`src/rtl/harmonic_pkg.sv`:
```
// harmonic_pkg: shared widths, FSM state encoding and sum type for the harmonic-series accumulator.
package harmonic_pkg;
    localparam int FRAC_W  = 16;
    localparam int INT_W   = 3;
    localparam int N_W     = 4;
    localparam int SUM_W   = INT_W + FRAC_W;
    localparam int RECIP_W = FRAC_W + 1;
    typedef enum logic [1:0] {IDLE, INIT, ACC, HOLD} state_t;
    typedef logic [SUM_W-1:0] sum_t;
endpackage

```
`src/rtl/harmonic_adder_recip_rom.sv`:
```
// recip_rom: 4-bit index to 17-bit Q1.16 reciprocal of the index; index 0 yields 0.
// HA_ROUND_EN selects round-to-nearest contents instead of truncated ones.
module recip_rom
    import harmonic_pkg::*;
(
    input  logic [N_W-1:0]     i_idx,
    output logic [RECIP_W-1:0] o_recip
);
`ifdef HA_ROUND_EN
    localparam logic [RECIP_W-1:0] TABLE [16] = '{
        17'd0,     17'd65536, 17'd32768, 17'd21845, 17'd16384, 17'd13107, 17'd10923, 17'd9362,
        17'd8192,  17'd7282,  17'd6554,  17'd5958,  17'd5461,  17'd5041,  17'd4681,  17'd4369
    };
`else
    localparam logic [RECIP_W-1:0] TABLE [16] = '{
        17'd0,     17'd65536, 17'd32768, 17'd21845, 17'd16384, 17'd13107, 17'd10922, 17'd9362,
        17'd8192,  17'd7281,  17'd6553,  17'd5957,  17'd5461,  17'd5041,  17'd4681,  17'd4369
    };
`endif
    assign o_recip = TABLE[i_idx];
endmodule

```
`src/rtl/harmonic_adder.sv`:
```
// harmonic_adder: sequential H(n) = sum 1/i accumulator in Q3.16, one term per clock.
// Define HA_ROUND_EN for rounded reciprocals; ports and timing do not change.
module harmonic_adder
    import harmonic_pkg::*;
(
    input  logic             clk,
    input  logic             reset,
    input  logic             start,
    input  logic [N_W-1:0]   n,
    output logic [SUM_W-1:0] sum
);
    state_t             r_state;
    state_t             w_next;
    logic [N_W-1:0]     r_i;
    logic [N_W-1:0]     r_n;
    logic [RECIP_W-1:0] w_recip;
    sum_t               r_sum;

    recip_rom u_rom (
        .i_idx  (r_i),
        .o_recip(w_recip)
    );

    // HOLD waits for start to drop so a level-held request never retriggers
    always_comb begin
        w_next = r_state;
        case (r_state)
            IDLE:    w_next = start ? INIT : IDLE;
            INIT:    w_next = (n == '0) ? HOLD : ACC;
            ACC:     w_next = (r_i == r_n) ? HOLD : ACC;
            HOLD:    w_next = start ? HOLD : IDLE;
            default: w_next = IDLE;
        endcase
    end

    always_ff @(posedge clk or posedge reset) begin
        if (reset) begin
            r_state <= IDLE;
            r_i     <= '0;
            r_n     <= '0;
            r_sum   <= '0;
        end else begin
            r_state <= w_next;
            if (r_state == INIT) begin
                r_n   <= n;
                r_i   <= N_W'(1);
                r_sum <= '0;
            end else if (r_state == ACC) begin
                r_sum <= r_sum + {{(SUM_W-RECIP_W){1'b0}}, w_recip};
                r_i   <= r_i + 1'b1;
            end
        end
    end

    assign sum = r_sum;
endmodule

```
`config.mk`:
```
export PLATFORM = ihp-sg13g2
export DESIGN_NAME = harmonic_adder
export DESIGN_NICKNAME = d
export VERILOG_FILES = /design/src/rtl/harmonic_pkg.sv /design/src/rtl/harmonic_adder_recip_rom.sv /design/src/rtl/harmonic_adder.sv
export SDC_FILE = /design/constraint.sdc
export NUM_CORES = 1
export LEC_CHECK = 0
export ABC_AREA = 0
export ABC_CLOCK_PERIOD_IN_PS = 5900
export BUFFER_PORTS_ARGS = -buffer_cell sg13g2_buf_2
export CELL_PAD_IN_SITES_DETAIL_PLACEMENT = 1
export CELL_PAD_IN_SITES_GLOBAL_PLACEMENT = 2
export CORE_ASPECT_RATIO = 0.75
export CORE_MARGIN = 20
export CORE_UTILIZATION = 41
export CTS_CLUSTER_DIAMETER = 200
export DETAILED_ROUTE_END_ITERATION = 16
export GPL_TIMING_DRIVEN = 0
export MAX_ROUTING_LAYER = Metal4
export PLACE_DENSITY = 0.95
export SYNTH_ARGS = -nofsm -noshare
export SYNTH_HDL_FRONTEND = slang
export SYNTH_SLANG_ARGS = --single-unit
```
`constraint.sdc`:
```
create_clock -name clk -period 5.9 [get_ports clk]
set_input_delay 0.295 -clock clk [delete_from_list [all_inputs] [get_ports clk]]
set_output_delay 0.295 -clock clk [all_outputs]
set_load 0.02 [all_outputs]
```
[Word-level counts from Yosys, hierarchy flattened]
Memories as Yosys holds them, arrays and structs flattened.
Index checks and enable logic that the tools add are counted.
Storage, ports and cells
  bits in registers: 29
  memory bits (read-only): 272
  input bits: 7
  output and inout port bits: 19
  word-level logic and storage cells: 27
  memories: 1
Cells by class
  add/sub/neg operators: 2
  magnitude comparators: 1
  equal/unequal tests: 4
  multiplexer cells: 11
  bitwise gates (word level): 1
  reductions and logical operators: 3
Memories
  (name not given): depth 16, bits a word 17, read ports 1, clocked after memory_dff 0, wr ports 0, RTL line harmonic_adder_recip_rom.sv:20  | assign o_recip = TABLE[i_idx];
Operator list (number)
  19-bit 2-to-1 mux: 2
  17-bit 2-to-1 mux: 2
  19-bit by 17-bit adder with 19-bit output: 1
  4-bit 2-to-1 mux: 2
  2-bit case mux with 4 select lines: 1
  5-bit >= comparator (second input constant): 1
  4-bit inverter with 5-bit output: 1
  4-bit by 1-bit adder with 4-bit output (second input constant): 1
  2-bit equality test (second input constant): 2
  4-bit equality test: 1
  4-bit zero test: 1
  1-bit 2-to-1 mux: 3
  2-bit by 1-bit equality test with 1-bit output (second input constant): 1
  2-bit zero test: 1
  2-bit 2-to-1 mux: 1
  2-bit nonzero test: 1

[Logic depth before layout (Yosys ltp)]
Gate-level depths: netlist of the first run.
  word-level depth: 7
  gate-level depth with buffers: 15

[Cells and area by module]
A second synthesis of the first run with hierarchy kept.
Second synthesis, totals
  cells, all modules: 391
  area, all modules: 4806.2 sq um
By module, submodules not included
  harmonic_adder: times used 1, cells an instance 343, area an instance 4332.6 sq um
  recip_rom: times used 1, cells an instance 48, area an instance 473.5 sq um

[Worst setup path before layout of the first run]
No wires, ideal clock.
  kind: register to register
  from: register r_i[2]
  to: register r_sum[13], in the netlist sum[13]
  arrival time: 1.739 ns
  data required time: 5.780 ns
  setup slack: 4.041 ns
  cell stages (with the launch flop): 14
  buffers on the path: 1
  cells stage by stage: dfrbpq_1 -> buf_8 -> or2_1 -> a22oi_1 -> nand2b_1 -> nand3b_1 -> a21oi_2 -> nor2_2 -> a221oi_1 -> nor2_2 -> a221oi_1 -> xnor2_1 -> o21ai_1 -> nand2b_1
On the way
  word-level cells in the longest chain between the ends: 7
Ends and longest elaborated chain
  start: declaration: RTL line harmonic_adder.sv:14  | logic [N_W-1:0] r_i;
  start signal: assignment: RTL line harmonic_adder.sv:50  | r_i <= r_i + 1'b1;
  4-bit inverter with 5-bit output (not written as such): RTL line harmonic_adder_recip_rom.sv:20
  memory read 16 x 17 bit
  17-bit 2-to-1 mux (not written as such) (2 in series): RTL line harmonic_adder_recip_rom.sv:20
  19-bit by 17-bit adder with 19-bit output: RTL line harmonic_adder.sv:49  | r_sum <= r_sum + {{(SUM_W-RECIP_W){1'b0}}, w_recip};
  19-bit 2-to-1 mux: RTL line harmonic_adder.sv:48  | end else if (r_state == ACC) begin
  19-bit 2-to-1 mux: RTL line harmonic_adder.sv:44  | if (r_state == INIT) begin
  end signal: assignment: RTL line harmonic_adder.sv:49
  end: declaration: RTL line harmonic_adder.sv:17  | sum_t r_sum;
No other way between the ends. The select of a mux whose other input is x is not followed.
A chain may end at the register's enable or synchronous reset.

[Final worst setup path of the first run]
  from: register r_i[1]
  to: register r_sum[13], in the netlist sum[13]
Same word-level chain as after synthesis.

==> impl_results.md, run 1 <==
- N_taps: 0
- Die area: 0.0242 sq mm
- Critical path arrival: roughly 3.0 ns
- Multiplexer share of the synthesized area: between 3 and 4%
- Simple-gate portion of the synthesized area: between 30% and 40%
- Hold Crit Class: in -> reg
- Pwr/cell area: 253 mW/mm^2
- Mean number of vias per cell: 6.92
- Reported leakage power: 0.371 uW
- Antenna-violating nets left: 0
- Length of routed wiring on Metal2: 7690 um
- Relative slew slack: between 80 and 90%
- Initial antenna violation count: 0
- Clock tree buffer depth: 2
- Syn Nets: between 400 and 500
- Fraction of layout cells with a size suffix above 1: 10.9%
- Number of hold violations in the final report: 0
- Least setup slack across all paths after layout: 2.99 ns
- Clk Latency, worst-skew pair: 0.23 ns
- Critical path startpoint category: flop
- Fmax: 0.344 GHz
- Maximum clock skew at final layout: 0.00759 ns
- Top cells by area in the synthesized netlist: dfrbpq_1 (26%), o21ai_1 (9.9%), a21oi_1 (6.7%)
- Routed length on Metal4: 1050 um
- Layout net count: 528
- Yosys synthesis warning count: 1
- Distinct cell type count after synthesis: 34
- Largest area contributor in the synthesized netlist: dfrbpq_1
- Post-DP HPWL: 13500 um
- Max rail drop VDD: 2.22 mV
- Row count: 25
- Final antenna diode count: 0
- Fill cell count: 970
- Clock root buffer master: buf_4
- Routed length per instance: 32.9 um
- Area fraction in compound gates after synthesis: 24.9%
- Vias after detailed routing: ~3600
- Drt first-iter violations: around 280
- Post-CTS setup-driven buffer insertion count: 0
- Number of max-fanout violations in the final report: 0
- Crit share post-route: 49.3%
- Setup TNS: 0 ns
- Area of the mapped netlist: 0.00543 sq mm
- Dpl ws: 3.10 ns
- Maximum number of pins on one net before global-route repair: 9
- Pins Over Slew Limit: 0
- Hold buffer count at cts: 0
- Placeable Area: approximately 0.013 sq mm
- Die height: 140 um
- Number of max-cap violations: 0
- Metal3 routed WL: 8430 um
- Final estimated routing congestion in global placement: 0.605
- I/O Pins: 26
- Share of synthesized area occupied by flip-flops and latches: 26.2%
- Vias in the first global route: 3719
- Register bit count reported by yosys: 29
- Yosys top cell area share: between 20% and 30%
- Count of clock tree sinks: 29
- Iteration count of the initial detailed-routing pass: 4
- Level count of the clock H-tree: 3
- DRC violation count after routing: 0
- Total Routed Length: 17200 um
- Maximum fanout encountered on the critical timing path: 8
- Average cell area after synthesis: 12.1 sq um
- Total congestion overflow: 0
- RSZ-0062 raised after global routing: false
- Clock tree from TritonCTS: built
- Min Clock Period, post-route: approximately 2.9 ns
- Endpoint kind of the worst setup timing path: flop
- Horizontal die dimension: 173 um
- # setup viols final: 0
- Largest family of logic cells by synthesized area: simple AND/OR/NAND/NOR gates
- Count of cells resized by post-cts repair: 0
- Fraction of synthesized cell area in xor and xnor cells: 3.47%
- Slew of the pin with the lowest slew margin: 0.453 ns
- Inserted Clock Buffers: 9
- Run status: complete, no violations
- Total track usage: between 10% and 20%
- Port Buffers: 25
- Synthesized instance count: 450
- Layout-stage area growth over the synthesis result: 11.6%
- Global-route wire length before repair: between 20000 and 30000 um
- Req. time, crit path: roughly 6 ns
- Path type of the worst setup path: reg -> reg
- Clock-pin transition on the worst setup and hold timing paths: 0.04 ns
- Effective utilization at floorplan: 43.4%
logic make-up after synthesis:
group	Yosys count
xor+xnor	13
mux	9
flops	29
buf+inv	56
simple gates	208
compound gates	135
final timing paths:
path                               startpoint  cells after the start  slack, ns              endpoint
max in group asynchronous               reset                      4       4.98   sum[14]$_DFFE_PP0P_
hold reg to reg            r_n[2]$_DFFE_PP0P_                      1       0.33    r_n[2]$_DFFE_PP0P_
hold / removal                          start                      3       0.25  r_state[1]$_DFF_PP0_
setup reg to reg           r_i[1]$_DFFE_PP0P_                     15       2.99   sum[13]$_DFFE_PP0P_
min in group asynchronous               reset                      3       0.59    sum[1]$_DFFE_PP0P_
setup / recovery           r_i[1]$_DFFE_PP0P_                     15       2.99   sum[13]$_DFFE_PP0P_
layout make-up:
type | count | area, sq um | area share, %
multi-input combinational | 365 | 3540 | 58.4
sequential | 29 | 1420 | 23.4
timing repair buffer | 60 | 481 | 7.93
buffer | 35 | 356 | 5.87
clock buffer | 9 | 131 | 2.16
inverter | 21 | 118 | 1.95
clock inverter | 3 | 16.3 | 0.269
layer usage:
layer / global-route usage (%) / up-vias / part of all wire [%]
Metal4: 0.285 / 0 / 6.1
Metal3: 16.5 / 156 / 49
Metal5: - / - / 0
Metal1: - / 1750 / -
Metal2: 21.9 / 1708 / 45
synthesized netlist by cell type:
cell type and count:
a21o_1 11, nand3_1 28, xnor2_1 6, buf_4 2, a22oi_1 13, o21ai_1 59, a21oi_1 40, xor2_1 7
nand3b_1 7, inv_1 19, and4_1 1, dfrbpq_1 29, nor3_1 21, nand2_2 4, nand4_1 7, a21oi_2 1
or2_1 8, nand2b_1 9, and3_1 3, nor2_1 45, nand2_1 40, nor3_2 1, a221oi_1 11, mux2_1 9
and2_1 12, nor2_2 3, or3_1 2, inv_2 2, buf_8 5, nor2b_1 9, nor4_1 6, buf_1 25
nor2b_2 2, buf_2 3
layout by cell type, fill, tap and decap left out, drive strengths merged, types with 12 or more instances in the layout:
| master | n |
|---|---|
| buf | 104 |
| o21ai | 59 |
| nor2 | 48 |
| nand2 | 44 |
| a21oi | 41 |
| dfrbpq | 29 |
| nand3 | 28 |
| inv | 24 |
| nor3 | 22 |
| a22oi | 13 |
| and2 | 12 |
flip-flops by register name, indices dropped and copies added, names as in the netlist:
name     flops
sum         19
r_n          4
r_state      2
r_i          4
power breakdown:
part | switching, uW | internal (uW)
clock | 55.2 | 57.3
sequential | 50.4 | 388
combinational | 629 | 350
per-stage QoR:
stage	cells	instance area, sq um	hold slack [ns]	util, %	power, uW
6_report	522	6060	0.252	48.4	1530
5_1_grt	522	6060	0.244	48.4	1620
4_1_cts	522	6060	0.247	48.4	1510
3_5_place_dp	510	5910	0.325	47.2	1390
3_3_place_gp	475	5660	0.316	45.2	1310
2_1_floorplan	450	5430	0.307	-	1070
worst max-delay path, stage by stage (launching register included):
cell and delay (ns):
dfrbpq_1 0.22, buf_8 0.09, buf_1 0.21, buf_8 0.14, buf_1 0.18, nand2_2 0.19, a21oi_1 0.14, nor4_1 0.06
a221oi_1 0.41, o21ai_1 0.15, a221oi_1 0.32, nor2_2 0.10, a221oi_1 0.22, xnor2_1 0.17, nand3b_1 0.12, nand2b_1 0.06
(Power assumes the default switching activity.)
==> run 2: changes to the inputs <==
ABC_CLOCK_PERIOD_IN_PS = 2550   (was 5900)
CORE_UTILIZATION = 34   (was 41)
PLACE_DENSITY = 0.86   (was 0.95)
clock period = 2.55 ns   (was 5.9 ns; I/O delays follow)
==> run 2 against run 1 <==
- maximum frequency is 19% higher
- core utilization is 7.4 points lower
- non-clock buffer count is 15 higher
- critical path type unchanged
- highest routed layer unchanged
==> impl_results.md, run 2 (synthesized netlist as in run 1, its figures left out) <==
- # setup viols final: 0 (unchanged)
- Clk Latency, worst-skew pair: 0.17 ns (was 0.23 ns)
- Max rail drop VDD: 5.81 mV (was 2.22 mV)
- Pins Over Slew Limit: 0 (unchanged)
- Pwr/cell area: 597 mW/mm^2 (was 253 mW/mm^2)
- Number of hold violations in the final report: 0 (unchanged)
- Level count of the clock H-tree: 3 (unchanged)
- Most common library cell in the layout ignoring fill and taps: buf_1 (unchanged)
- Critical path startpoint category: flop (unchanged)
- Crit share post-route: 95.5% (was 49.3%)
- Antenna-violating nets left: 0 (unchanged)
- Number of max-cap violations: 0 (unchanged)
- Vias after detailed routing: 3630 (was 3614)
- Die area: 0.0278 sq mm (was 0.0242 sq mm)
- Horizontal die dimension: 186 um (was 173 um)
- Total congestion overflow: 0 (unchanged)
- Row count: 28 (was 25)
- N_taps: 0 (unchanged)
- Fmax: 0.411 GHz (was 0.344 GHz)
- Layout-stage area growth over the synthesis result: 16.1% (was 11.6%)
- Maximum fanout encountered on the critical timing path: 8 (unchanged)
- Path type of the worst setup path: reg -> reg (unchanged)
- Worst reg2reg path endpoint: sum[18]$_DFFE_PP0P_ (was sum[13]$_DFFE_PP0P_)
- Routed length per instance: 32.2 um (was 32.9 um)
- Mean number of vias per cell: 6.76 (was 6.92)
- Start of the worst register-to-register path: r_i[0]$_DFFE_PP0P_ (was r_i[1]$_DFFE_PP0P_)
- Drt first-iter violations: 310 (was 282)
- Final estimated routing congestion in global placement: 0.600 (was 0.605)
- Die height: 149 um (was 140 um)
- Effective utilization at floorplan: 35.3% (was 43.4%)
- Hold-critical path endpoint: r_state[1]$_DFF_PP0_ (unchanged)
- Fraction of layout cells with a size suffix above 1: 14.2% (was 10.9%)
- Layout net count: 543 (was 528)
- I/O Pins: 26 (unchanged)
- Reported leakage power: 0.541 uW (was 0.371 uW)
- Fill cell count: 1192 (was 970)
- Clock tree buffer depth: 2 (unchanged)
- Hold Crit Class: in -> reg (unchanged)
- Min Clock Period, post-route: 2.43 ns (was 2.91 ns)
- Hold slack: 0.142 ns (was 0.252 ns)
- Endpoint kind of the worst setup timing path: flop (unchanged)
- Initial antenna violation count: 0 (unchanged)
- Vias in the first global route: 3757 (was 3719)
- Clock root buffer master: buf_8 (was buf_4)
- Relative slew slack: 87.0% (was 81.9%)
- Number of max-fanout violations in the final report: 0 (unchanged)
- Total track usage: 11.7% (was 13.3%)
- DRC violation count after routing: 0 (unchanged)
- Clock tree from TritonCTS: built (unchanged)
- Commonest non-fill, non-tap cells in the layout: buf_1 (63), o21ai_1 (59), nor2_1 (43), a21oi_1 (40), nand2_1 (40) (was buf_1 (60), o21ai_1 (59), nor2_1 (45), a21oi_1 (40), nand2_1 (40))
- Final antenna diode count: 0 (unchanged)
- Global-route wire length before repair: 26000 um (was 26100 um)
- Count of clock tree sinks: 29 (unchanged)
- Critical path arrival: 2.48 ns (was 3.02 ns)
- Maximum clock skew at final layout: 0.00440 ns (was 0.00759 ns)
- Post-DP HPWL: 13600 um (was 13500 um)
- Inserted Clock Buffers: 9 (unchanged)
- Cell count of the worst hold path: 3 (unchanged)
- Max FFs per register: 19 (unchanged)
- Slew of the pin with the lowest slew margin: 0.326 ns (was 0.453 ns)
- Maximum number of pins on one net before global-route repair: 9 (unchanged)
- Power Total: 3760 uW (was 1530 uW)
- Run status: complete, no violations (unchanged)
- Placeable Area: 0.0154 sq mm (was 0.0125 sq mm)
- Length in cells of the worst reg-to-reg path: 19 (was 15)
- Total Routed Length: 17300 um (was 17200 um)
- Req. time, crit path: 2.60 ns (was 6.01 ns)
- Start point of the worst hold path: start (unchanged)
- Clock-pin transition on the worst setup and hold timing paths: 0.03 ns (was 0.04 ns)
- Iteration count of the initial detailed-routing pass: 4 (unchanged)
- Port Buffers: 25 (unchanged)
- Worst setup slack for register-to-register paths: 0.12 ns (was 2.99 ns)
## run 2: cell types whose count changed in the layout (fill, tap and decap cells not counted), sizes merged
cell  before  now
buf      104  119
## run 2: critical path, cell delays in order, from the launching register on
cell,delay (ns)
dfrbpq_1,0.19
buf_8,0.09
buf_8,0.07
buf_2,0.12
buf_2,0.11
buf_2,0.14
inv_2,0.07
buf_2,0.14
nor2_2,0.10
a22oi_1,0.09
a22oi_1,0.19
inv_1,0.11
o21ai_1,0.10
a221oi_1,0.10
buf_2,0.11
a21o_1,0.13
nand2_2,0.06
a21o_1,0.15
nand4_1,0.16
nand3_1,0.08
## run 2: layout make-up
type                       instances  area, sq um  share of cell area (%)
inverter                          21          120                    1.90
sequential                        29         1420                    22.5
clock inverter                     3         16.3                   0.259
buffer                            35          356                    5.64
multi-input combinational        365         3570                    56.5
clock buffer                       9          212                    3.37
timing repair buffer              75          617                    9.78
## run 2: power breakdown
part / internal (uW) / switching [uW] / total [uW]
logic: 876 / 1460 / 2340
clock network: 262 / 151 / 413
registers: 900 / 113 / 1010
## run 2: metal layers
layer | wire length [um] | vias to the layer above | GRT usage (%)
Metal5 | 0 | - | -
Metal4 | 1140 | 0 | 0.609
Metal3 | 8360 | 142 | 14.8
Metal2 | 7770 | 1710 | 18.6
Metal1 | - | 1778 | -
## run 2: worst max path at each step
stage | start | end | slack (ns) | depth (start not counted)
6_report | r_i[0]$_DFFE_PP0P_ | sum[18]$_DFFE_PP0P_ | 0.12 | 19
5_1_grt | r_i[1]$_DFFE_PP0P_ | sum[8]$_DFFE_PP0P_ | -0.02 | 17
3_3_place_gp | r_i[1]$_DFFE_PP0P_ | sum[8]$_DFFE_PP0P_ | 0.28 | 14
4_1_cts | r_i[0]$_DFFE_PP0P_ | sum[18]$_DFFE_PP0P_ | 0.02 | 18
2_1_floorplan | r_i[2]$_DFFE_PP0P_ | sum[13]$_DFFE_PP0P_ | 0.69 | 13
3_5_place_dp | r_i[0]$_DFFE_PP0P_ | sum[18]$_DFFE_PP0P_ | -0.10 | 18
## run 2: stage by stage
step / cell area, sq um / worst slack [ns] / setup TNS [ns] / utilization (%) / cells
finish: 6310 / 0.116 / 0 / 41.0 / 537
global route: 6310 / -0.0219 / -0.0368 / 41.0 / 537
CTS: 6170 / 0.0175 / 0 / 40.1 / 524
detailed placement: 5920 / -0.103 / -0.500 / 38.5 / 511
global placement: 5660 / 0.277 / 0 / 36.8 / 475
floorplan: 5430 / 0.691 / 0 / - / 450
## run 2: timing repair
action | CTS | global route
endpoints found under the hold margin | 0 | 0
cloned | 0 | 0
gates resized for setup | 3 | 12
endpoints found under the setup margin | 8 | 10
hold buffers | 0 | 0
setup buffers | 1 | 13
pin swaps | 0 | 9
==> run 3: changes to the inputs <==
SYNTH_HIERARCHICAL = 1   (was unset)
==> run 3 against run 2 <==
- final cell count shrank 11%
- largest power group unchanged
- maximum frequency grew 1.1%
- register-to-register slack better by 0.03 ns
- largest cell class unchanged
- clock-buffer cell count unchanged
- setup slack gained 0.026 ns
- non-clock buffer count decreased by 18
- global-route usage decreased by 1.2 points
- critical path type unchanged
==> impl_results.md, run 3 <==
- Run status: complete, no violations (unchanged)
- Top cells by area in the synthesized netlist: dfrbpq_1 (30%), o21ai_1 (10%), nand2_1 (7.4%) (was dfrbpq_1 (26%), o21ai_1 (9.9%), a21oi_1 (6.7%))
- Synthesized instance count: 391 (was 450)
- I/O Pins: 26 (unchanged)
- DRC violation count after routing: 0 (unchanged)
- Die area: 0.0253 sq mm (was 0.0278 sq mm)
- Placeable Area: 0.0134 sq mm (was 0.0154 sq mm)
- Maximum number of pins on one net before global-route repair: 9 (unchanged)
- Largest area contributor in the synthesized netlist: dfrbpq_1 (unchanged)
- Pwr/cell area: 533 mW/mm^2 (was 597 mW/mm^2)
- Start of the worst register-to-register path: r_i[1]$_DFFE_PP0P_ (was r_i[0]$_DFFE_PP0P_)
- Level count of the clock H-tree: 3 (unchanged)
- Cell count of the worst hold path: 2 (was 3)
- Hold Crit Class: in -> reg (unchanged)
- Final antenna diode count: 0 (unchanged)
- Share of synthesized area occupied by flip-flops and latches: 29.6% (was 26.2%)
- Min Clock Period, post-route: 2.41 ns (was 2.43 ns)
- Vias after detailed routing: 3090 (was 3630)
- Effective utilization at floorplan: 35.7% (was 35.3%)
- Register bit count reported by yosys: 29 (unchanged)
- Worst reg2reg path endpoint: sum[17]$_DFFE_PP0P_ (was sum[18]$_DFFE_PP0P_)
- Fraction of layout cells with a size suffix above 1: 14.5% (was 14.2%)
- Clk Latency, worst-skew pair: 0.23 ns (was 0.17 ns)
- Critical path arrival: 2.52 ns (was 2.48 ns)
- Pins Over Slew Limit: 0 (unchanged)
- Fmax: 0.415 GHz (was 0.411 GHz)
- Yosys top cell area share: 29.6% (was 26.2%)
- Antenna-violating nets left: 0 (unchanged)
- Clock tree buffer depth: 2 (unchanged)
- Req. time, crit path: 2.66 ns (was 2.60 ns)
- Mean number of vias per cell: 6.48 (was 6.76)
- Total Routed Length: 13800 um (was 17300 um)
- Layout-stage area growth over the synthesis result: 17.1% (was 16.1%)
- # setup viols final: 0 (unchanged)
- Main flop type after synthesis: dfrbpq_1 (unchanged)
- Clock-pin transition on the worst setup and hold timing paths: 0.04 ns (was 0.03 ns)
- Distinct cell type count after synthesis: 33 (was 34)
- Maximum clock skew at final layout: 0.00765 ns (was 0.00440 ns)
- Drt first-iter violations: 219 (was 310)
- Horizontal die dimension: 177 um (was 186 um)
- Final core area utilization: 41.9% (was 41.0%)
- Global-route wire length before repair: 21100 um (was 26000 um)
- N_taps: 0 (unchanged)
- Yosys synthesis warning count: 4 (was 1)
- Critical path, cell by cell: buf_4 > buf_4 > buf_2 > nand2_1 > a21oi_2 > a21oi_2 > a22oi_1 > o21ai_1 > a221oi_1 > a22oi_1 > buf_2 > a21oi_2 > o21ai_1 > a21o_2 > a21o_1 > nand3_1 (was buf_8 > buf_8 > buf_2 > buf_2 > buf_2 > inv_2 > buf_2 > nor2_2 > a22oi_1 > a22oi_1 > inv_1 > o21ai_1 > a221oi_1 > buf_2 > a21o_1 > nand2_2 > a21o_1 > nand4_1 > nand3_1)
- Inserted Clock Buffers: 9 (unchanged)
- Dpl ws: -0.212 ns (was -0.103 ns)
- Length in cells of the worst reg-to-reg path: 16 (was 19)
- Clock tree from TritonCTS: built (unchanged)
- Hold-critical path endpoint: r_n[3]$_DFFE_PP0P_ (was r_state[1]$_DFF_PP0_)
- Post-DP HPWL: 10600 um (was 13600 um)
- Critical path startpoint category: flop (unchanged)
- Layout net count: 483 (was 543)
- Count of clock tree sinks: 29 (unchanged)
- Crit share post-route: 94.4% (was 95.5%)
- Slowest cell on the critical path: a221oi_1 (was dfrbpq_1)
- Max rail drop VDD: 8.45 mV (was 5.81 mV)
- Total track usage: 10.5% (was 11.7%)
- Multi-input logic area: 0.00318 sq mm (was 0.00357 sq mm)
- Total congestion overflow: 0 (unchanged)
- Worst setup slack for register-to-register paths: 0.14 ns (was 0.12 ns)
- Vias in the first global route: 3130 (was 3757)
- Clock root buffer master: buf_4 (was buf_8)
- Initial antenna violation count: 0 (unchanged)
- Number of max-fanout violations in the final report: 0 (unchanged)
- Final estimated routing congestion in global placement: 0.602 (was 0.600)
- Least setup slack across all paths after layout: 0.142 ns (was 0.116 ns)
- Max FFs per register: 19 (unchanged)
- Maximum fanout encountered on the critical timing path: 8 (unchanged)
- Relative slew slack: 85.3% (was 87.0%)
- Iteration count of the initial detailed-routing pass: 4 (unchanged)
- Most frequent cell after synthesis: o21ai_1 (unchanged)
- Register Area: 0.00142 sq mm (about the same)
- Path type of the worst setup path: reg -> reg (unchanged)
- Slew of the pin with the lowest slew margin: 0.368 ns (was 0.326 ns)
- Commonest non-fill, non-tap cells in the layout: o21ai_1 (55), buf_1 (49), nand2_1 (49), buf_2 (39), nor2_1 (37) (was buf_1 (63), o21ai_1 (59), nor2_1 (43), a21oi_1 (40), nand2_1 (40))
- Row count: 26 (was 28)
- Area of the mapped netlist: 0.00481 sq mm (was 0.00543 sq mm)
- Syn Nets: 398 (was 457)
- Number of max-cap violations: 0 (unchanged)
- Hold buffer count at cts: 0 (unchanged)
- Number of hold violations in the final report: 0 (unchanged)
- Average cell area after synthesis: 12.3 sq um (was 12.1 sq um)
- Endpoint kind of the worst setup timing path: flop (unchanged)
- Start point of the worst hold path: n[3] (was start)
- Critical path's most frequent cell: a21oi_2 (was buf_2)
- Fill cell count: 1050 (was 1192)
- Crit-path max cell delay: 0.25 ns (was 0.19 ns)
- Routed length per instance: 29.0 um (was 32.2 um)
- Most common library cell in the layout ignoring fill and taps: o21ai_1 (was buf_1)
- Top cells by count, synth: o21ai_1 (55), nand2_1 (49), nor2_1 (38), a21oi_1 (34), dfrbpq_1 (29) (was o21ai_1 (59), nor2_1 (45), a21oi_1 (40), nand2_1 (40), dfrbpq_1 (29))
- Port Buffers: 25 (unchanged)
- Die height: 143 um (was 149 um)
- Reported leakage power: 0.460 uW (was 0.541 uW)
[run 3: logic make-up after synthesis]
logic type      after synthesis  share of synthesized area (%)
flops                        29                           29.6
xor+xnor                     21                           6.34
compound gates              114                           23.6
mux                           5                           1.89
simple gates                185                           32.8
buf+inv                      37                           5.74
[run 3: how the worst max path moves through the flow]
| stage | to | from |
|---|---|---|
| floorplan | sum[18]$_DFFE_PP0P_ | r_i[2]$_DFFE_PP0P_ |
| global placement | sum[18]$_DFFE_PP0P_ | r_i[0]$_DFFE_PP0P_ |
| detailed placement | sum[17]$_DFFE_PP0P_ | r_i[1]$_DFFE_PP0P_ |
| CTS | sum[13]$_DFFE_PP0P_ | r_i[1]$_DFFE_PP0P_ |
| global route | sum[17]$_DFFE_PP0P_ | r_i[3]$_DFFE_PP0P_ |
| finish | sum[17]$_DFFE_PP0P_ | r_i[1]$_DFFE_PP0P_ |
[run 3: repair_timing]
item	CTS	global route
gates resized for setup	3	12
setup buffers	3	16
setup endpoints to repair	10	14
pin swaps	2	10
[run 3: power by group]
group          switching, uW  total (uW)  internal, uW
combinational           1100        1730           632
sequential               129        1000           871
clock                    132         265           133
total                   1360        3000          1640
[run 3: worst max-delay path: cells and delay by family (launching register included)]
family | cells | cell delay [ns]
AOI/OAI and AO/OA | 10 | 1.40
buffers and inverters | 4 | 0.49
DFF | 1 | 0.24
and+or+nand+nor | 2 | 0.16
[run 3: layout make-up]
cell class | count | area share [%]
Inverter | 19 | 1.90
Clock inverter | 3 | 0.290
Clock buffer | 9 | 2.32
Timing Repair Buffer | 74 | 10.8
Sequential cell | 29 | 25.3
Buffer | 18 | 3.00
Multi-Input combinational cell | 325 | 56.4
[run 3: through the flow]
stage | total power (uW) | hold slack [ns] | TNS, ns | instances | area [sq um]
finish | 3000 | 0.100 | 0 | 477 | 5630
global route | 3210 | 0.0791 | -0.0759 | 477 | 5630
CTS | 2920 | 0.0899 | 0 | 461 | 5440
detailed placement | 2630 | 0.322 | -1.37 | 446 | 5250
global placement | 2470 | 0.321 | 0 | 416 | 5030
floorplan | 2060 | 0.259 | 0 | 391 | 4810
[run 3: per-layer routing]
layer	routed length, um	vias to the layer above	global-route usage, %
Metal1	-	1561	-
Metal2	6970	1479	17.8
Metal3	6560	50	12.7
Metal4	320	0	0.129
Metal5	0	-	-
